Note: the PDK is modified. The flow below ran on IHP SG13G2 with a modified .lib file, in which the cells' delays, pin capacitances and power were randomly rescaled. The results are therefore not those of the original IHP SG13G2. The other PDK files (.lef, .gds, wire RC) are unchanged.

**config.mk**
```make
export PLATFORM = ihp-sg13g2
export DESIGN_NAME = lbist_misr_compactor
export DESIGN_NICKNAME = d
export VERILOG_FILES = /design/src/rtl/lbist_misr_compactor.sv
export SDC_FILE = /design/constraint.sdc
export NUM_CORES = 1
export LEC_CHECK = 0
export CAP_MARGIN = 15
export CORE_UTILIZATION = 40
export CTS_CLUSTER_DIAMETER = 50
export DETAILED_ROUTE_END_ITERATION = 10
export DONT_BUFFER_PORTS = 1
export GPL_ROUTABILITY_DRIVEN = 0
export LIB_FILES = /design/modified/sg13g2_stdcell_typ_1p20V_25C.lib
export PLACE_DENSITY = 0.61
export RECOVER_POWER = 25
export SLEW_MARGIN = 40
export SYNTH_ARGS = -nofsm -noshare
export SYNTH_HDL_FRONTEND = slang
export SYNTH_SLANG_ARGS = --single-unit
```
**constraint.sdc**
```tcl
create_clock -name clk_i -period 5.28 [get_ports clk_i]
set_clock_uncertainty 0.2 [all_clocks]
set_input_delay 0.792 -clock clk_i [delete_from_list [all_inputs] [get_ports clk_i]]
set_output_delay 0.792 -clock clk_i [all_outputs]
set_load 0.01 [all_outputs]
```
**src/rtl/lbist_misr_compactor.sv**
```systemverilog
// ----------------------------------------------------------------------------
// lbist_misr_compactor
//
// LBIST response compactor. It folds the scan-out bits of every scan chain
// into a multiple-input signature register (MISR) on each shift cycle. It
// counts shifts per pattern and patterns per run. At the end of the run it
// compares the final signature against a golden value and drives the
// go/no-go verdict.
//
// Optional feature (compile-time macro LBIST_MISR_MASK_EN):
//   When defined, the block gains input chain_mask_i. A chain whose mask bit
//   is set contributes 0 to the MISR, so unconnected or X-producing scan-outs
//   can be excluded. When undefined, all chains are compacted unmasked.
//
// Ports
//   clk_i                in   clock
//   rst_ni               in   asynchronous active-low reset
//   start_i              in   begin a run (sampled in IDLE/DONE only)
//   shift_en_i           in   scan shift active; compact this cycle's inputs
//   scan_chain_output_i  in   [NUM_CHAINS] scan-out bits, bit k = chain k+1
//   chain_mask_i         in   [NUM_CHAINS] per-chain mask (LBIST_MISR_MASK_EN)
//   busy_o               out  run in progress (COMPACT or COMPARE)
//   done_o               out  run complete, held until next start
//   go_nogo_o            out  1 = final signature matched GOLDEN_SIG
//   signature_o          out  [MISR_WIDTH] current MISR contents
//   pattern_cnt_o        out  [$clog2(NUM_PATTERNS+1)] completed patterns
// ----------------------------------------------------------------------------
module lbist_misr_compactor #(
   parameter int unsigned            NUM_CHAINS   = 20,
   parameter int unsigned            MISR_WIDTH   = 32,
   parameter logic [MISR_WIDTH-1:0]  MISR_POLY    = 32'h04C11DB7,
   parameter logic [MISR_WIDTH-1:0]  MISR_SEED    = '0,
   parameter int unsigned            CHAIN_LEN    = 64,
   parameter int unsigned            NUM_PATTERNS = 1024,
   parameter logic [MISR_WIDTH-1:0]  GOLDEN_SIG   = '0
) (
   input  logic                                  clk_i,
   input  logic                                  rst_ni,
   input  logic                                  start_i,
   input  logic                                  shift_en_i,
   input  logic [NUM_CHAINS-1:0]                 scan_chain_output_i,
`ifdef LBIST_MISR_MASK_EN
   input  logic [NUM_CHAINS-1:0]                 chain_mask_i,
`endif
   output logic                                  busy_o,
   output logic                                  done_o,
   output logic                                  go_nogo_o,
   output logic [MISR_WIDTH-1:0]                 signature_o,
   output logic [$clog2(NUM_PATTERNS+1)-1:0]     pattern_cnt_o
);

   localparam int unsigned PCW = $clog2(NUM_PATTERNS + 1);
   localparam int unsigned SCW = (CHAIN_LEN > 1) ? $clog2(CHAIN_LEN) : 1;

   typedef enum logic [1:0] {
      S_IDLE,
      S_COMPACT,
      S_COMPARE,
      S_DONE
   } state_t;

   state_t                r_state;
   logic                  r_busy;
   logic                  r_done;
   logic                  r_go_nogo;
   logic [MISR_WIDTH-1:0] r_sig;
   logic [PCW-1:0]        r_pat_cnt;
   logic [SCW-1:0]        r_shift_cnt;

   logic [NUM_CHAINS-1:0] w_chain_data;
   logic [MISR_WIDTH-1:0] w_misr_in;
   logic [MISR_WIDTH-1:0] w_misr_next;
   logic                  w_last_shift;
   logic                  w_last_pattern;

`ifdef LBIST_MISR_MASK_EN
   assign w_chain_data = scan_chain_output_i & ~chain_mask_i;
`else
   assign w_chain_data = scan_chain_output_i;
`endif

   // Zero-extend the chain bits onto the low end of the MISR.
   always_comb begin
      w_misr_in                 = '0;
      w_misr_in[NUM_CHAINS-1:0] = w_chain_data;
   end

   assign w_misr_next = {r_sig[MISR_WIDTH-2:0], 1'b0}
                      ^ (r_sig[MISR_WIDTH-1] ? MISR_POLY : '0)
                      ^ w_misr_in;

   assign w_last_shift   = (r_shift_cnt == SCW'(CHAIN_LEN - 1));
   assign w_last_pattern = (r_pat_cnt == PCW'(NUM_PATTERNS - 1));

   always_ff @(posedge clk_i or negedge rst_ni) begin
      if (!rst_ni) begin
         r_state     <= S_IDLE;
         r_busy      <= 1'b0;
         r_done      <= 1'b0;
         r_go_nogo   <= 1'b0;
         r_sig       <= MISR_SEED;
         r_pat_cnt   <= '0;
         r_shift_cnt <= '0;
      end else begin
         case (r_state)
            S_IDLE, S_DONE: begin
               if (start_i) begin
                  r_state     <= S_COMPACT;
                  r_busy      <= 1'b1;
                  r_done      <= 1'b0;
                  r_go_nogo   <= 1'b0;
                  r_sig       <= MISR_SEED;
                  r_pat_cnt   <= '0;
                  r_shift_cnt <= '0;
               end
            end
            S_COMPACT: begin
               if (shift_en_i) begin
                  r_sig <= w_misr_next;
                  if (w_last_shift) begin
                     r_shift_cnt <= '0;
                     r_pat_cnt   <= r_pat_cnt + PCW'(1);
                     // Final pattern: leave COMPACT on the same edge so the
                     // counters can never run past NUM_PATTERNS.
                     if (w_last_pattern) begin
                        r_state <= S_COMPARE;
                     end
                  end else begin
                     r_shift_cnt <= r_shift_cnt + SCW'(1);
                  end
               end
            end
            S_COMPARE: begin
               r_go_nogo <= (r_sig == GOLDEN_SIG);
               r_done    <= 1'b1;
               r_busy    <= 1'b0;
               r_state   <= S_DONE;
            end
            default: begin
               r_state <= S_IDLE;
            end
         endcase
      end
   end

   assign busy_o        = r_busy;
   assign done_o        = r_done;
   assign go_nogo_o     = r_go_nogo;
   assign signature_o   = r_sig;
   assign pattern_cnt_o = r_pat_cnt;

endmodule

```
**ihp-sg13g2_excerpts/config.mk**
```make
# Some lines of ihp-sg13g2/config.mk
# A value set with ?= is a default, which the design's own settings replace.
export DONT_USE_CELLS += \
sg13g2_lgcp_1 \
sg13g2_sighold \
sg13g2_slgcp_1 \
sg13g2_dfrbp_2
export IO_PLACER_V ?= Metal2
export IO_PLACER_H ?= Metal3
export MIN_ROUTING_LAYER    ?= Metal2
export MAX_ROUTING_LAYER    ?= Metal5
```
**ihp-sg13g2_excerpts/tech.lef**
```lef
# Some lines of ihp-sg13g2/lef/sg13g2_tech.lef
LAYER Metal1
  TYPE ROUTING ;
  DIRECTION HORIZONTAL ;
  PITCH 0.42 ;
  WIDTH 0.16 ;
END Metal1
LAYER Metal2
  TYPE ROUTING ;
  DIRECTION VERTICAL ;
  PITCH 0.48 ;
  WIDTH 0.20 ;
END Metal2
LAYER Metal3
  TYPE ROUTING ;
  DIRECTION HORIZONTAL ;
  PITCH 0.42 ;
  WIDTH 0.20 ;
END Metal3
LAYER Metal4
  TYPE ROUTING ;
  DIRECTION VERTICAL ;
  PITCH 0.48 ;
  WIDTH 0.20 ;
END Metal4
LAYER Metal5
  TYPE ROUTING ;
  DIRECTION HORIZONTAL ;
  PITCH 0.42 ;
  WIDTH 0.20 ;
END Metal5
# Some lines of ihp-sg13g2/lef/sg13g2_stdcell.lef
SITE CoreSite
  CLASS CORE ;
  SIZE 0.48 BY 3.78 ;
END CoreSite
```
**ihp-sg13g2_excerpts/setRC.tcl**
```tcl
# Some lines of ihp-sg13g2/setRC.tcl
# kohm/um and pF/um, for estimates until the routed wires are extracted.
set_layer_rc -layer Metal2 -resistance 2.53519E-03 -capacitance 1.69121E-04
set_layer_rc -layer Metal3 -resistance 1.54329E-03 -capacitance 1.82832E-04
set_layer_rc -layer Metal4 -resistance 6.31424E-04 -capacitance 1.66454E-04
set_layer_rc -layer Metal5 -resistance 6.84051E-04 -capacitance 8.57431E-05
set_wire_rc -signal -resistance 2.07259E-03 -capacitance 1.73072E-04
set_wire_rc -clock -resistance 2.48603E-03 -capacitance 1.44812E-04
```
**ihp-sg13g2_excerpts/modified/cells.lib**
```liberty
/* modified .lib: these are not the original PDK's values */
/* Excerpt of the modified library that the flow read. Cells: for some kinds of gate, the type with
   the most instances after synthesis of the first run. It also covers part of the worst setup path
   after synthesis of the first run. Some of that path's arcs have their delay table, with only the
   index points near the path's slews and loads. Of an arc's conditions, only those that set its
   delay on the path are kept. The other tables are samples, cut to their first index points.
   Everything else is left out. */
/* /design/modified/sg13g2_stdcell_typ_1p20V_25C.lib (modified) */
library (sg13g2_stdcell_typ_1p20V_25C) {
  delay_model : table_lookup;
  capacitive_load_unit (1,pf);
  leakage_power_unit : "1pW";
  time_unit : "1ns";
  voltage_unit : "1V";
  input_threshold_pct_fall : 50;
  input_threshold_pct_rise : 50;
  nom_voltage : 1.2;
  output_threshold_pct_fall : 50;
  output_threshold_pct_rise : 50;
  slew_lower_threshold_pct_fall : 20;
  slew_lower_threshold_pct_rise : 20;
  slew_upper_threshold_pct_fall : 80;
  slew_upper_threshold_pct_rise : 80;
  power_lut_template (POWER_7x7ds1) {
    variable_1 : input_transition_time;
    variable_2 : total_output_net_capacitance;
  }
  lu_table_template (TIMING_DELAY_7x7ds1) {
    variable_1 : input_net_transition;
    variable_2 : total_output_net_capacitance;
  }
  power_lut_template (passive_POWER_7x1ds1) {
    variable_1 : input_transition_time;
  }
  cell (sg13g2_a21oi_1) {
    area : 9.072;
    cell_leakage_power : 75.5548;
    pin (Y) {
      direction : "output";
      function : "!((A1*A2)+B1)";
    }
    pin (A1) {
      direction : "input";
      capacitance : 0.00409893;
      rise_capacitance : 0.00406085;
      fall_capacitance : 0.00413701;
    }
    pin (A2) {
      direction : "input";
      capacitance : 0.00414731;
      rise_capacitance : 0.00421032;
      fall_capacitance : 0.0040843;
    }
    pin (B1) {
      direction : "input";
      capacitance : 0.00391447;
      rise_capacitance : 0.00401037;
      fall_capacitance : 0.00381859;
    }
  }
  cell (sg13g2_a22oi_1) {
    area : 10.8486;
    pin (Y) {
      direction : "output";
      function : "!((A1*A2)+(B1*B2))";
      timing () {
        related_pin : "A2";
        timing_sense : negative_unate;
        timing_type : combinational;
        when : "(A1 * B1)";
        cell_rise (TIMING_DELAY_7x7ds1) {
          index_1 ("0.0186, 0.0966");
          index_2 ("0.001, 0.0234");
          values ( \
            "0.0730558, 0.228682", \
            "0.10881, 0.268882" \
          );
        }
      }
    }
    pin (A1) {
      direction : "input";
      capacitance : 0.00422091;
      rise_capacitance : 0.00418958;
      fall_capacitance : 0.00425224;
    }
    pin (A2) {
      direction : "input";
      capacitance : 0.00421014;
      rise_capacitance : 0.00428;
      fall_capacitance : 0.00414029;
    }
    pin (B1) {
      direction : "input";
      capacitance : 0.0041315;
      rise_capacitance : 0.00431807;
      fall_capacitance : 0.00394495;
    }
    pin (B2) {
      direction : "input";
      capacitance : 0.00410093;
      rise_capacitance : 0.00418715;
      fall_capacitance : 0.00401472;
    }
  }
  cell (sg13g2_and2_1) {
    area : 9.072;
    cell_leakage_power : 130.73;
    pin (X) {
      direction : "output";
      function : "(A*B)";
      timing () {
        related_pin : "A";
        timing_sense : positive_unate;
        timing_type : combinational;
        cell_rise (TIMING_DELAY_7x7ds1) {
          index_1 ("0.0186, 0.0966");
          index_2 ("0.001, 0.0234");
          values ( \
            "0.106739, 0.217482", \
            "0.158564, 0.270874" \
          );
        }
      }
    }
    pin (A) {
      direction : "input";
      capacitance : 0.00256799;
      rise_capacitance : 0.00256981;
      fall_capacitance : 0.00256615;
    }
    pin (B) {
      direction : "input";
      capacitance : 0.00256148;
      rise_capacitance : 0.00261539;
      fall_capacitance : 0.00250757;
    }
  }
  cell (sg13g2_buf_2) {
    area : 9.072;
    cell_leakage_power : 114.373;
    pin (X) {
      direction : "output";
      function : "A";
      timing () {
        related_pin : "A";
        timing_sense : positive_unate;
        timing_type : combinational;
        cell_rise (TIMING_DELAY_7x7ds1) {
          index_1 ("0.0966, 0.174, 0.3294");
          index_2 ("0.001, 0.0468, 0.078");
          values ( \
            "0.166445, 0.293207, 0.371023", \
            "0.209565, 0.338964, 0.416899", \
            "0.27197, 0.408896, 0.485563" \
          );
        }
      }
    }
    pin (A) {
      direction : "input";
      capacitance : 0.0028288;
      rise_capacitance : 0.00287604;
      fall_capacitance : 0.00278156;
    }
  }
  cell (sg13g2_buf_4) {
    area : 14.5152;
    pin (X) {
      direction : "output";
      function : "A";
      timing () {
        related_pin : "A";
        timing_sense : positive_unate;
        timing_type : combinational;
        cell_fall (TIMING_DELAY_7x7ds1) {
          index_1 ("0.0186, 0.0966");
          index_2 ("0.001, 0.0936");
          values ( \
            "0.111151, 0.22543", \
            "0.177724, 0.293798" \
          );
        }
      }
    }
    pin (A) {
      direction : "input";
      capacitance : 0.00399832;
      rise_capacitance : 0.00416794;
      fall_capacitance : 0.00382872;
    }
  }
  cell (sg13g2_dfrbpq_1) {
    area : 48.9888;
    cell_leakage_power : 444.149;
    pin (Q) {
      direction : "output";
      function : "IQ";
      timing () {
        related_pin : "CLK";
        timing_sense : non_unate;
        timing_type : rising_edge;
        cell_rise (TIMING_DELAY_7x7ds1) {
          index_1 ("0.0186, 0.0966, 0.174");
          index_2 ("0.001, 0.0234");
          values ( \
            "0.164128, 0.232634", \
            "0.203577, 0.272687", \
            "0.23053, 0.299513" \
          );
        }
      }
    }
    pin (CLK) {
      direction : "input";
      capacitance : 0.00304665;
      rise_capacitance : 0.00326629;
      fall_capacitance : 0.0027904;
      internal_power () {
        rise_power (passive_POWER_7x1ds1) {
          index_1 ("0.0186, 0.0966");
          values ( \
            "0.0110468, 0.0106605" \
          );
        }
      }
    }
    pin (D) {
      direction : "input";
      capacitance : 0.00156158;
      rise_capacitance : 0.00155048;
      fall_capacitance : 0.00157269;
    }
    pin (RESET_B) {
      direction : "input";
      capacitance : 0.00559533;
      rise_capacitance : 0.00560625;
      fall_capacitance : 0.00558622;
    }
    ff (IQ,IQN) {
      clear : "RESET_B'";
      clocked_on : "CLK";
      next_state : "D";
    }
  }
  cell (sg13g2_inv_1) {
    area : 5.4432;
    cell_leakage_power : 49.7725;
    pin (Y) {
      direction : "output";
      function : "!(A)";
      timing () {
        related_pin : "A";
        timing_sense : negative_unate;
        timing_type : combinational;
        cell_rise (TIMING_DELAY_7x7ds1) {
          index_1 ("0.0186, 0.0966, 0.174");
          index_2 ("0.001, 0.0234");
          values ( \
            "0.0294075, 0.121403", \
            "0.0569618, 0.182152", \
            "0.0707268, 0.230273" \
          );
        }
      }
    }
    pin (A) {
      direction : "input";
      capacitance : 0.00378503;
      rise_capacitance : 0.00385334;
      fall_capacitance : 0.00371674;
    }
  }
  cell (sg13g2_mux2_1) {
    area : 18.144;
    cell_leakage_power : 238.949;
    pin (X) {
      direction : "output";
      function : "(!S*A0)+(S*A1)";
      timing () {
        related_pin : "A1";
        timing_sense : positive_unate;
        timing_type : combinational;
        cell_fall (TIMING_DELAY_7x7ds1) {
          index_1 ("0.0186, 0.0966");
          index_2 ("0.001, 0.0234, 0.039");
          values ( \
            "0.100873, 0.178639, 0.217656", \
            "0.133822, 0.212614, 0.251835" \
          );
        }
      }
    }
    pin (A0) {
      direction : "input";
      capacitance : 0.00372594;
      rise_capacitance : 0.00378283;
      fall_capacitance : 0.00366903;
    }
    pin (A1) {
      direction : "input";
      capacitance : 0.00386538;
      rise_capacitance : 0.00392205;
      fall_capacitance : 0.00380871;
    }
    pin (S) {
      direction : "input";
      capacitance : 0.00676742;
      rise_capacitance : 0.00682943;
      fall_capacitance : 0.0067054;
    }
  }
  cell (sg13g2_nand2_1) {
    area : 7.2576;
    cell_leakage_power : 73.121;
    pin (Y) {
      direction : "output";
      function : "!(A*B)";
      timing () {
        related_pin : "B";
        timing_sense : negative_unate;
        timing_type : combinational;
        cell_fall (TIMING_DELAY_7x7ds1) {
          index_1 ("0.0186, 0.0966, 0.174");
          index_2 ("0.001, 0.0234, 0.039");
          values ( \
            "0.0557468, 0.203798, 0.305056", \
            "0.0949141, 0.262445, 0.36495", \
            "0.117614, 0.312211, 0.419763" \
          );
        }
      }
    }
    pin (A) {
      direction : "input";
      capacitance : 0.00294365;
      rise_capacitance : 0.00298619;
      fall_capacitance : 0.0029011;
    }
    pin (B) {
      direction : "input";
      capacitance : 0.00303768;
      rise_capacitance : 0.00315795;
      fall_capacitance : 0.0029174;
    }
  }
  cell (sg13g2_nor4_1) {
    area : 10.8864;
    cell_leakage_power : 95.7713;
    pin (Y) {
      direction : "output";
      function : "!(A+B+C+D)";
      timing () {
        related_pin : "A";
        timing_sense : negative_unate;
        timing_type : combinational;
        cell_rise (TIMING_DELAY_7x7ds1) {
          index_1 ("0.0186, 0.0966, 0.174");
          index_2 ("0.001, 0.0234");
          values ( \
            "0.136727, 0.45147", \
            "0.16657, 0.482234", \
            "0.186454, 0.505019" \
          );
        }
      }
    }
    pin (A) {
      direction : "input";
      capacitance : 0.00415158;
      rise_capacitance : 0.00410384;
      fall_capacitance : 0.00419932;
    }
    pin (B) {
      direction : "input";
      capacitance : 0.00417417;
      rise_capacitance : 0.00416148;
      fall_capacitance : 0.00418685;
    }
    pin (C) {
      direction : "input";
      capacitance : 0.00413154;
      rise_capacitance : 0.00415078;
      fall_capacitance : 0.00411229;
    }
    pin (D) {
      direction : "input";
      capacitance : 0.0039373;
      rise_capacitance : 0.004065;
      fall_capacitance : 0.00380961;
    }
  }
  cell (sg13g2_o21ai_1) {
    area : 9.072;
    cell_leakage_power : 134.238;
    pin (Y) {
      direction : "output";
      function : "!((A1+A2)*B1)";
      timing () {
        related_pin : "B1";
        timing_sense : negative_unate;
        timing_type : combinational;
        when : "(!A1 * A2)";
        cell_rise (TIMING_DELAY_7x7ds1) {
          index_1 ("0.0186, 0.0966");
          index_2 ("0.001, 0.0234");
          values ( \
            "0.0406275, 0.160988", \
            "0.0774876, 0.228247" \
          );
        }
      }
      internal_power () {
        related_pin : "B1";
        rise_power (POWER_7x7ds1) {
          index_1 ("0.0186, 0.0966, 0.174");
          index_2 ("0.001, 0.0234, 0.039");
          values ( \
            "0.0024166, 0.00314943, 0.00313855", \
            "0.00219775, 0.00281263, 0.00286824", \
            "0.00240933, 0.00260621, 0.00280078" \
          );
        }
      }
    }
    pin (A1) {
      direction : "input";
      capacitance : 0.0032704;
      rise_capacitance : 0.00336025;
      fall_capacitance : 0.00318055;
    }
    pin (A2) {
      direction : "input";
      capacitance : 0.00324038;
      rise_capacitance : 0.00342171;
      fall_capacitance : 0.00305905;
    }
    pin (B1) {
      direction : "input";
      capacitance : 0.00311334;
      rise_capacitance : 0.00320063;
      fall_capacitance : 0.00302605;
    }
  }
  cell (sg13g2_or3_1) {
    area : 12.7008;
    cell_leakage_power : 90.223;
    pin (X) {
      direction : "output";
      function : "(A+B+C)";
      timing () {
        related_pin : "A";
        timing_sense : positive_unate;
        timing_type : combinational;
        cell_rise (TIMING_DELAY_7x7ds1) {
          index_1 ("0.0186, 0.0966, 0.174");
          index_2 ("0.001, 0.0234, 0.039");
          values ( \
            "0.0639108, 0.130875, 0.174148", \
            "0.104388, 0.171742, 0.214976", \
            "0.131907, 0.200342, 0.243538" \
          );
        }
      }
    }
    pin (A) {
      direction : "input";
      capacitance : 0.00254235;
      rise_capacitance : 0.00255271;
      fall_capacitance : 0.00253199;
    }
    pin (B) {
      direction : "input";
      capacitance : 0.00247708;
      rise_capacitance : 0.00251309;
      fall_capacitance : 0.00244106;
    }
    pin (C) {
      direction : "input";
      capacitance : 0.00235502;
      rise_capacitance : 0.0024494;
      fall_capacitance : 0.00226064;
    }
  }
  cell (sg13g2_xnor2_1) {
    area : 14.5152;
    cell_leakage_power : 262.935;
    pin (Y) {
      direction : "output";
      function : "!(A^B)";
      timing () {
        related_pin : "A";
        timing_sense : non_unate;
        timing_type : combinational;
        cell_rise (TIMING_DELAY_7x7ds1) {
          index_1 ("0.0186, 0.0966, 0.174");
          index_2 ("0.001, 0.0234, 0.039");
          values ( \
            "0.0587478, 0.201328, 0.298455", \
            "0.0884928, 0.23607, 0.333589", \
            "0.106971, 0.266076, 0.364438" \
          );
        }
      }
      internal_power () {
        related_pin : "B";
        rise_power (POWER_7x7ds1) {
          index_1 ("0.0186, 0.0966, 0.174");
          index_2 ("0.001, 0.0234, 0.039");
          values ( \
            "0.0134434, 0.0133875, 0.0130825", \
            "0.0128735, 0.01314, 0.0130752", \
            "0.012883, 0.0131635, 0.0130706" \
          );
        }
      }
    }
    pin (A) {
      direction : "input";
      capacitance : 0.00685858;
      rise_capacitance : 0.00689908;
      fall_capacitance : 0.00681809;
    }
    pin (B) {
      direction : "input";
      capacitance : 0.00620774;
      rise_capacitance : 0.00623372;
      fall_capacitance : 0.00618175;
    }
  }
}
```
(results with the modified .lib)
Cells and area after synthesis of the first run, for the excerpt's cell types
Instances and area
  dfrbpq_1: count 54, total area 2645.4 um^2
  o21ai_1: count 47, total area 426.4 um^2
  nand2_1: count 33, total area 239.5 um^2
  xnor2_1: count 24, total area 348.4 um^2
  inv_1: count 19, total area 103.4 um^2
  a21oi_1: count 14, total area 127.0 um^2
  nor4_1: count 9, total area 98.0 um^2
  and2_1: count 7, total area 63.5 um^2
  buf_2: count 6, total area 54.4 um^2
  a22oi_1: count 5, total area 54.2 um^2
  buf_4: count 3, total area 43.5 um^2
  mux2_1: count 2, total area 36.3 um^2
  or3_1: count 2, total area 25.4 um^2
  types not in the excerpt (16): count 75, total area 803.8 um^2
  total: count 300, total area 5069.2 um^2

Cell delays on the worst setup path before layout of the first run
No wires, ideal clock.
Launch
  path type: input to register
  arrival at the input port: 0.7920 ns
Arcs
  buf_4: timing arc A -> X, edges fall -> fall, input slew 0.0000 ns, fanout 9, load 0.0295 pF, cell delay 0.1303 ns
  mux2_1: timing arc A1 -> X, edges fall -> fall, input slew 0.0651 ns, fanout 1, load 0.0041 pF, cell delay 0.1315 ns
  a22oi_1: timing arc A2 -> Y, edges fall -> rise, input slew 0.0410 ns, fanout 2, load 0.0054 pF, cell delay 0.1138 ns
  buf_2: timing arc A -> X, edges rise -> rise, input slew 0.1033 ns, fanout 10, load 0.0345 pF, cell delay 0.2631 ns
  buf_2: timing arc A -> X, edges rise -> rise, input slew 0.1452 ns, fanout 10, load 0.0328 pF, cell delay 0.2827 ns
  nand2_1: timing arc B -> Y, edges rise -> fall, input slew 0.1415 ns, fanout 1, load 0.0030 pF, cell delay 0.1246 ns
  o21ai_1: timing arc B1 -> Y, edges fall -> rise, input slew 0.0726 ns, fanout 1, load 0.0016 pF, cell delay 0.0696 ns
End of the path
  arrival: 1.9076 ns
  data required time: 4.9235 ns
  setup slack: 3.0158 ns

(results with the modified .lib)
==> results.cfg, run 1 <==
[final_layout]
layout_commonest_cell = dfrbpq_1
finish.utilization = 0.424
n_fill_cell = 764
area_growth_pct = 2.58
drive_above_1_share = 0.0447
fin_area_um2 = 5200
nNetsFinal = 337
regArea_um2 = 2650
layout_common_cells = dfrbpq_1 (54), o21ai_1 (47), nand2_1 (33), xnor2_1 (24), inv_1 (19)
multiInputGateArea_um2 = 2180
antennaDiodeCount = 0

[critical_path]
rr_endpoint = pattern_cnt_o[10]
crit_chain = buf_1 > nor2_1 > a22oi_1 > buf_1 > buf_1 > o21ai_1 > o21ai_1
crit_fanout = 8
end_kind = register
cpMostUsedCell = buf_1
arrival_ns = 2.61
startpoint_type = register
worst_r2r_startpoint = r_state[1]
path_class = reg -> reg
r2r_slack_ns = 2.80
worstPathRequired_ns = 5.41
cpPeakStageDelay_ns = 0.45
r2r_cells = 7
cpMaxStageDelayCell = buf_1

[detailed_routing]
ant_nets = 0
vias_per_cell = 6.74
wl_um = 9440
vias = 2111
post_drt_wl_per_cell_um = 30.2
drc_errors = 0
drt_iter0_drc = 106
dr.pass1.iters = 4

[timing]
relSlewSlack = 0.721
finalMaxSlewViolations = 0
whs_ns = 0.199
setup_viol = 0
grt_setup_unrepaired = false
finalHoldViolations = 0
drv_fanout = 0
worstMarginPinSlew_ns = 0.699
post-route-period-util = 0.470
max_freq_ghz = 0.403
fin_crit_ns = 2.48
setup_tns_ns = 0

[worst_hold_path]
hold-path-cell-count = 1
hp-class = in -> reg
worstHoldStart = start_i
min_to = r_state[1]

[job]
cap_violations = 0

[floorplan]
die_area_um2 = 21800
taps = 0
num_rows = 29
ios = 70
fp.coreArea_um2 = 12300
start_util = 0.413
die_w_um = 148
die_h_um = 148

[global_routing]
grt_pass1_wl_um = 14900
grt_max_degree = 55
grt_pass1_vias = 2193
track_usage = 0.0614
overflow = 0
antenna_found_initial = 0

[clock_network]
cts.path.max_buffers = 2
cts_resized = 0
insertion_delay_ns = 0.47
cts_tree = built
cts.sinks = 54
cts_made_buffers = 9
htreeDepth = 3
cts_root_buf = buf_4
ctsHoldBuffers = 0
post-cts-setup-buffers = 0
clk_pin_slew_ns = 0.10

[yosys]
ys_seq_area_frac = 0.522
synthCells = 300
syn_area_per_cell_um2 = 16.9
ys_seq_elements = 54
synth_cell_type_count = 29
synthesis.area_um2 = 5070
ys.warnings.count = 1
synthFlopType = dfrbpq_1
syn_nets = 324

[placement]
port_buffers = 0
placed_area_um2 = 5050
hpwlAfterDp_um = 7110

[power]
max-vdd-ir-drop_mv = 3.03
p_per_area_nw_per_um2 = 241
p_leak_uw = 0.369
power.total_uw = 1250

[status]
status = complete, no violations
[layer usage]
| layer | routed length [µm] | part of all wire | vias to the layer above | GRT usage |
|---|---|---|---|---|
| Metal3 | 4270 | 0.45 | 16 | 0.0956 |
| Metal1 | - | - | 1106 | - |
| Metal4 | 104 | 0.011 | 0 | 0 |
| Metal2 | 5060 | 0.54 | 989 | 0.157 |
| Metal5 | 0 | 0 | - | 0 |
[Yosys cell counts, types with 3 or more instances]
library cell	n	area, µm²
nor4_1	9	98.0
a22oi_1	5	54.2
nand3_1	17	154
o21ai_1	47	426
buf_2	6	54.4
and4_1	4	58.1
a21oi_1	14	127
buf_1	6	43.5
dfrbpq_1	54	2650
inv_1	19	103
nor2_1	9	65.3
nand4_1	9	98.0
nor2b_1	3	27.2
xnor2_1	24	348
nand2_1	33	240
a21o_1	4	50.8
xor2_1	12	174
and2_1	7	63.5
buf_4	3	43.5
[worst max-delay path by stage]
stage / end / startpoint / slack (ns) / cells after the start
after CTS: pattern_cnt_o[10] / r_state[1] / 2.79 / 7
final: pattern_cnt_o[10] / r_state[1] / 2.80 / 7
after global routing: signature_o[1] / r_state[1] / 2.57 / 7
after global placement: signature_o[14] / shift_en_i / 2.59 / 4
after floorplan: r_shift_cnt[0] / start_i / 3.02 / 7
after detailed placement: signature_o[9] / shift_en_i / 2.52 / 4
[state kept, by name, indices dropped and copies added (netlist names)]
| name | flops |
|---|---|
| go_nogo_o | 1 |
| signature_o | 32 |
| r_state | 2 |
| pattern_cnt_o | 11 |
| busy_o | 1 |
| done_o | 1 |
| r_shift_cnt | 6 |
[power breakdown]
part / switching (µW) / internal [µW]
clock: 89.9 / 81.4
combinational: 102 / 140
sequential: 134 / 706
total: 327 / 928
[cell type report]
class	count	share of cell area
repair buffers	17	0.0237
multi-input cells	212	0.419
inverters	19	0.0199
clock buffers	11	0.0286
flip-flops and latches	54	0.509
[cell families (layout without fill, tap and decap cells)]
| logic type | Yosys count | in the layout | share of synthesized area |
|---|---|---|---|
| mux | 2 | 2 | 0.00716 |
| flops | 54 | 54 | 0.522 |
| xor+xnor | 36 | 36 | 0.103 |
| simple gates | 103 | 103 | 0.187 |
| compound gates | 71 | 71 | 0.133 |
| buf+inv | 34 | 47 | 0.0483 |
[through the flow]
step	std cells	setup WS, ns
after global placement	302	2.59
after global routing	313	2.57
after CTS	313	2.79
final	313	2.80
after detailed placement	302	2.52
after floorplan	300	3.02
[critical path: cells and delay by family, from the launching register on]
family          cells  cell delay (ns)
flops               1             0.27
simple gates        1             0.11
buf+inv             3             1.26
compound gates      3             0.51
Power figures use the tool's default switching activity.
==> run 2, diff against run 1 <==
==> constraint.sdc (replaced) <==
create_clock -name clk_i -period 2.4 [get_ports clk_i]
set_clock_uncertainty 0.2 [all_clocks]
set_input_delay 0.36 -clock clk_i [delete_from_list [all_inputs] [get_ports clk_i]]
set_output_delay 0.36 -clock clk_i [all_outputs]
set_load 0.01 [all_outputs]
(results with the modified .lib)
==> results.cfg, run 2 (synthesis results as in run 1) <==
[critical_path]
end_kind = register
cpPeakStageDelay_ns = 0.38
crit_fanout = 8
cpMaxStageDelayCell = buf_2
arrival_ns = 2.32
startpoint_type = register
worstPathRequired_ns = 2.51
critical_path_buf_inv_count = 2
path_delay_family = buffers and inverters
path_class = reg -> reg
crit_chain = mux2_1 > a22oi_1 > buf_2 > buf_1 > nand2_1 > o21ai_1

[detailed_routing]
vias_per_cell = 6.63
dr.pass1.iters = 4
wl_um = 9910
drt_iter0_drc = 153
vias = 2248
ant_nets = 0
post_drt_wl_per_cell_um = 29.2
drc_errors = 0

[floorplan]
ios = 70
taps = 0
start_util = 0.413
fp.coreArea_um2 = 12300
num_rows = 29
die_h_um = 148
die_area_um2 = 21800
die_w_um = 148

[timing]
finalMaxSlewViolations = 0
drv_fanout = 0
finalHoldViolations = 54
post-route-period-util = 0.921
setup_viol = 0
max_freq_ghz = 0.453
fin_crit_ns = 2.21
setup_tns_ns = 0
relSlewSlack = 0.768
grt_setup_unrepaired = false
whs_ns = -0.206
fin_ws_ns = 0.191
worstMarginPinSlew_ns = 0.581

[global_routing]
grt_pass1_wl_um = 15700
grt_pass1_vias = 2314
antenna_found_initial = 0
overflow = 0
track_usage = 0.0640
grt_max_degree = 55

[final_layout]
layout_commonest_cell = dfrbpq_1
fin_area_um2 = 5590
regArea_um2 = 2650
layout_common_cells = dfrbpq_1 (54), o21ai_1 (47), nand2_1 (33), xnor2_1 (24), dlygate4sd3_1 (22)
area_growth_pct = 10.3
drive_above_1_share = 0.0472
multiInputGateArea_um2 = 2180
nNetsFinal = 363
n_fill_cell = 733
largest_reg_flops = 32
antennaDiodeCount = 0

[clock_network]
clk_pin_slew_ns = 0.10
post-cts-setup-buffers = 0
cts_made_buffers = 9
cts_tree = built
cts_root_buf = buf_4
insertion_delay_ns = 0.47
cts.sinks = 54
cts.path.max_buffers = 2
htreeDepth = 3
ctsHoldBuffers = 22

[placement]
port_buffers = 0
preCtsSetupSlack_ns = 0.196
placed_area_um2 = 5080
hpwlAfterDp_um = 7120

[power]
power.total_uw = 2790
max-vdd-ir-drop_mv = 5.27
p_per_area_nw_per_um2 = 499
p_leak_uw = 0.357

[status]
violations = negative hold slack
status = finished with violations

[worst_hold_path]
hp-class = in -> async

[job]
cap_violations = 0
[run 2: changes by cell type in the layout (fill, tap and decap cells not counted), sizes merged]
cell / before / now
dlygate4sd3: 0 / 22
buf: 28 / 32
[run 2: metrics by stage]
stage | instances | util
global placement | 306 | 0.415
floorplan | 300 | -
CTS | 339 | 0.456
finish | 339 | 0.456
detailed placement | 306 | 0.415
global route | 339 | 0.456
[run 2: what timing repair did]
item / CTS / global route
endpoints found under the setup margin: 0 / 1
resized for setup: 0 / 1
endpoints found under the hold margin: 83 / 54
[run 2: worst paths after layout]
kind | end | start | cells after the start | slack, ns
max reg2reg | signature_o[18] | r_state[1] | 6 | 0.19
max in group asynchronous | pattern_cnt_o[3] | rst_ni | 0 | 2.15
min | signature_o[21] | rst_ni | 0 | -0.21
max | signature_o[18] | r_state[1] | 6 | 0.19
min in group clk_i | r_shift_cnt[3] | start_i | 3 | 0.01
min reg2reg | go_nogo_o | go_nogo_o | 1 | 0.20
[run 2: cell type report]
| cell class | count | share of cell area |
|---|---|---|
| inverters | 19 | 0.0185 |
| multi-input cells | 212 | 0.390 |
| repair buffers | 43 | 0.0921 |
| clock buffers | 11 | 0.0266 |
| flip-flops and latches | 54 | 0.473 |
[run 2: worst reg2reg max path, stage delays in order (launching register included)]
cell and delay, ns:
dfrbpq_1 0.32, mux2_1 0.22, a22oi_1 0.29, buf_2 0.38, buf_1 0.37, nand2_1 0.17
o21ai_1 0.10
[run 2: power breakdown]
part	switching [µW]	internal [µW]	total, µW
combinational	231	332	562
clock	200	179	379
sequential	297	1550	1850
total	727	2060	2790
[run 2: metal layers]
metal,vias to the layer above,routed length (µm),share of wire,GRT usage
Metal2,1063,5340,0.54,0.161
Metal4,0,110,0.011,0.000212
Metal5,-,0,0,0
Metal1,1159,-,-,-
Metal3,26,4460,0.45,0.102
==> run 3, diff against run 2 <==
--- a/config.mk
+++ b/config.mk
@@ -6,13 +6,15 @@
 export NUM_CORES = 1
 export LEC_CHECK = 0
 export CAP_MARGIN = 15
+export CORE_ASPECT_RATIO = 1.75
 export CORE_UTILIZATION = 40
+export CTS_BUF_LIST = sg13g2_buf_8
 export CTS_CLUSTER_DIAMETER = 50
 export DETAILED_ROUTE_END_ITERATION = 10
 export DONT_BUFFER_PORTS = 1
 export GPL_ROUTABILITY_DRIVEN = 0
 export LIB_FILES = /design/modified/sg13g2_stdcell_typ_1p20V_25C.lib
-export PLACE_DENSITY = 0.61
+export PLACE_DENSITY_LB_ADDON = 0.08
 export RECOVER_POWER = 25
 export SLEW_MARGIN = 40
 export SYNTH_ARGS = -nofsm -noshare
(results with the modified .lib)
==> results.cfg, run 3 (synthesis results as in run 1) <==
[timing]
max_freq_ghz = 0.482
worstMarginPinSlew_ns = 0.498
relSlewSlack = 0.802
setup_tns_ns = 0
setup_viol = 0
finalMaxSlewViolations = 0
fin_crit_ns = 2.07
drv_fanout = 0
finalHoldViolations = 54
post-route-period-util = 0.864
grt_setup_unrepaired = false
whs_ns = -0.102

[critical_path]
arrival_ns = 2.10
worstPathRequired_ns = 2.43
path_class = reg -> reg
crit_fanout = 8
end_kind = register
startpoint_type = register

[power]
p_seq_frac = 0.628
max-vdd-ir-drop_mv = 6.40
p_clk_frac = 0.186
swShare = 0.255
p_per_area_nw_per_um2 = 536
p_switching_uw = 758
intPower_uw = 2220
p_leak_uw = 0.368
combPwrFrac = 0.186

[clock_network]
clk_pin_slew_ns = 0.06
cts_root_buf = buf_8
post-cts-setup-buffers = 0
cts.path.max_buffers = 2
cts.sinks = 54
insertion_delay_ns = 0.36
htreeDepth = 3
cts_made_buffers = 9
cts_tree = built

[detailed_routing]
drt_iter0_drc = 124
dr.pass1.iters = 4
ant_nets = 0
vias = 2140
drc_errors = 0
post_drt_wl_per_cell_um = 31.2
wl_um = 10400
vias_per_cell = 6.45

[worst_hold_path]
hp-class = in -> async

[final_layout]
fin_area_um2 = 5550
nNetsFinal = 356
largest_reg_flops = 32
layout_commonest_cell = dfrbpq_1
n_fill_cell = 753
layout_common_cells = dfrbpq_1 (54), o21ai_1 (47), nand2_1 (33), xnor2_1 (24), inv_1 (21)
antennaDiodeCount = 0
area_growth_pct = 9.48
drive_above_1_share = 0.0512

[floorplan]
start_util = 0.407
taps = 0
die_area_um2 = 22100
num_rows = 39
die_w_um = 120
fp.coreArea_um2 = 12500
die_h_um = 184
ios = 70

[status]
status = finished with violations
violations = negative hold slack

[global_routing]
antenna_found_initial = 0
grt_pass1_vias = 2216
track_usage = 0.0676
grt_pass1_wl_um = 16100
grt_max_degree = 55
overflow = 0

[placement]
placed_area_um2 = 5130
hpwlAfterDp_um = 7850
port_buffers = 0

[job]
cap_violations = 0
## run 3: cell count changes in the layout (fill, tap and decap cells not counted)
| cell | delta |
|---|---|
| buf_2 | -1 |
| buf_4 | -8 |
| buf_8 | +10 |
| dlygate4sd3_1 | -10 |
| inv_1 | +2 |
## run 3: path summary, 6_finish.rpt
path                       slack [ns]      startpoint  cells after the start               end
min                             -0.10          rst_ni                      0   signature_o[17]
max                              0.33  r_shift_cnt[0]                      5  pattern_cnt_o[6]
max in group asynchronous        2.06          rst_ni                      0  pattern_cnt_o[1]
min in group clk_i               0.02         start_i                      2        r_state[0]
max reg2reg                      0.33  r_shift_cnt[0]                      5  pattern_cnt_o[6]
min reg2reg                      0.19  r_shift_cnt[5]                      1    r_shift_cnt[5]
## run 3: through the flow
stage | total power [µW] | cells | util | setup slack, ns | hold WS, ns
2_1_floorplan | 2270 | 300 | - | 0.568 | 0.134
3_3_place_gp | 2440 | 309 | 0.412 | 0.381 | 0.171
3_5_place_dp | 2450 | 309 | 0.412 | 0.361 | 0.171
4_1_cts | 3010 | 331 | 0.444 | 0.334 | -0.101
5_1_grt | 3120 | 332 | 0.446 | 0.0800 | -0.115
6_report | 2970 | 332 | 0.446 | 0.325 | -0.102
## run 3: critical path: stages, from the launching register on
cell	delay, ns
dfrbpq_1	0.27
nand4_1	0.50
nor3_2	0.44
buf_1	0.31
a21oi_1	0.11
a21oi_1	0.10
## run 3: power groups by stage
stage / clock (µW) / sequential (µW) / combinational [µW]
6_report: 553 / 1870 / 553
5_1_grt: 602 / 1910 / 611
4_1_cts: 571 / 1880 / 555
3_3_place_gp: 0 / 1910 / 529
2_1_floorplan: 0 / 1800 / 469
3_5_place_dp: 0 / 1910 / 539
## run 3: timing repair
action,in CTS,in global routing
hold endpoints to repair,66,55
resized for setup,0,0
hold buffers,11,1
## run 3: final cells by class
type | instances | area [µm²] | share of cell area
multi-input combinational | 212 | 2180 | 0.393
clock buffer | 9 | 212 | 0.0382
sequential | 54 | 2650 | 0.477
inverter | 19 | 103 | 0.0186
timing repair buffer | 36 | 399 | 0.0719
clock inverter | 2 | 10.9 | 0.00196
## run 3: routing by layer
layer,GRT usage,vias to the layer above,wire length (µm)
Metal3,0.0914,13,3900
Metal5,0,-,0
Metal1,-,1144,-
Metal2,0.190,983,6370
Metal4,0,0,89
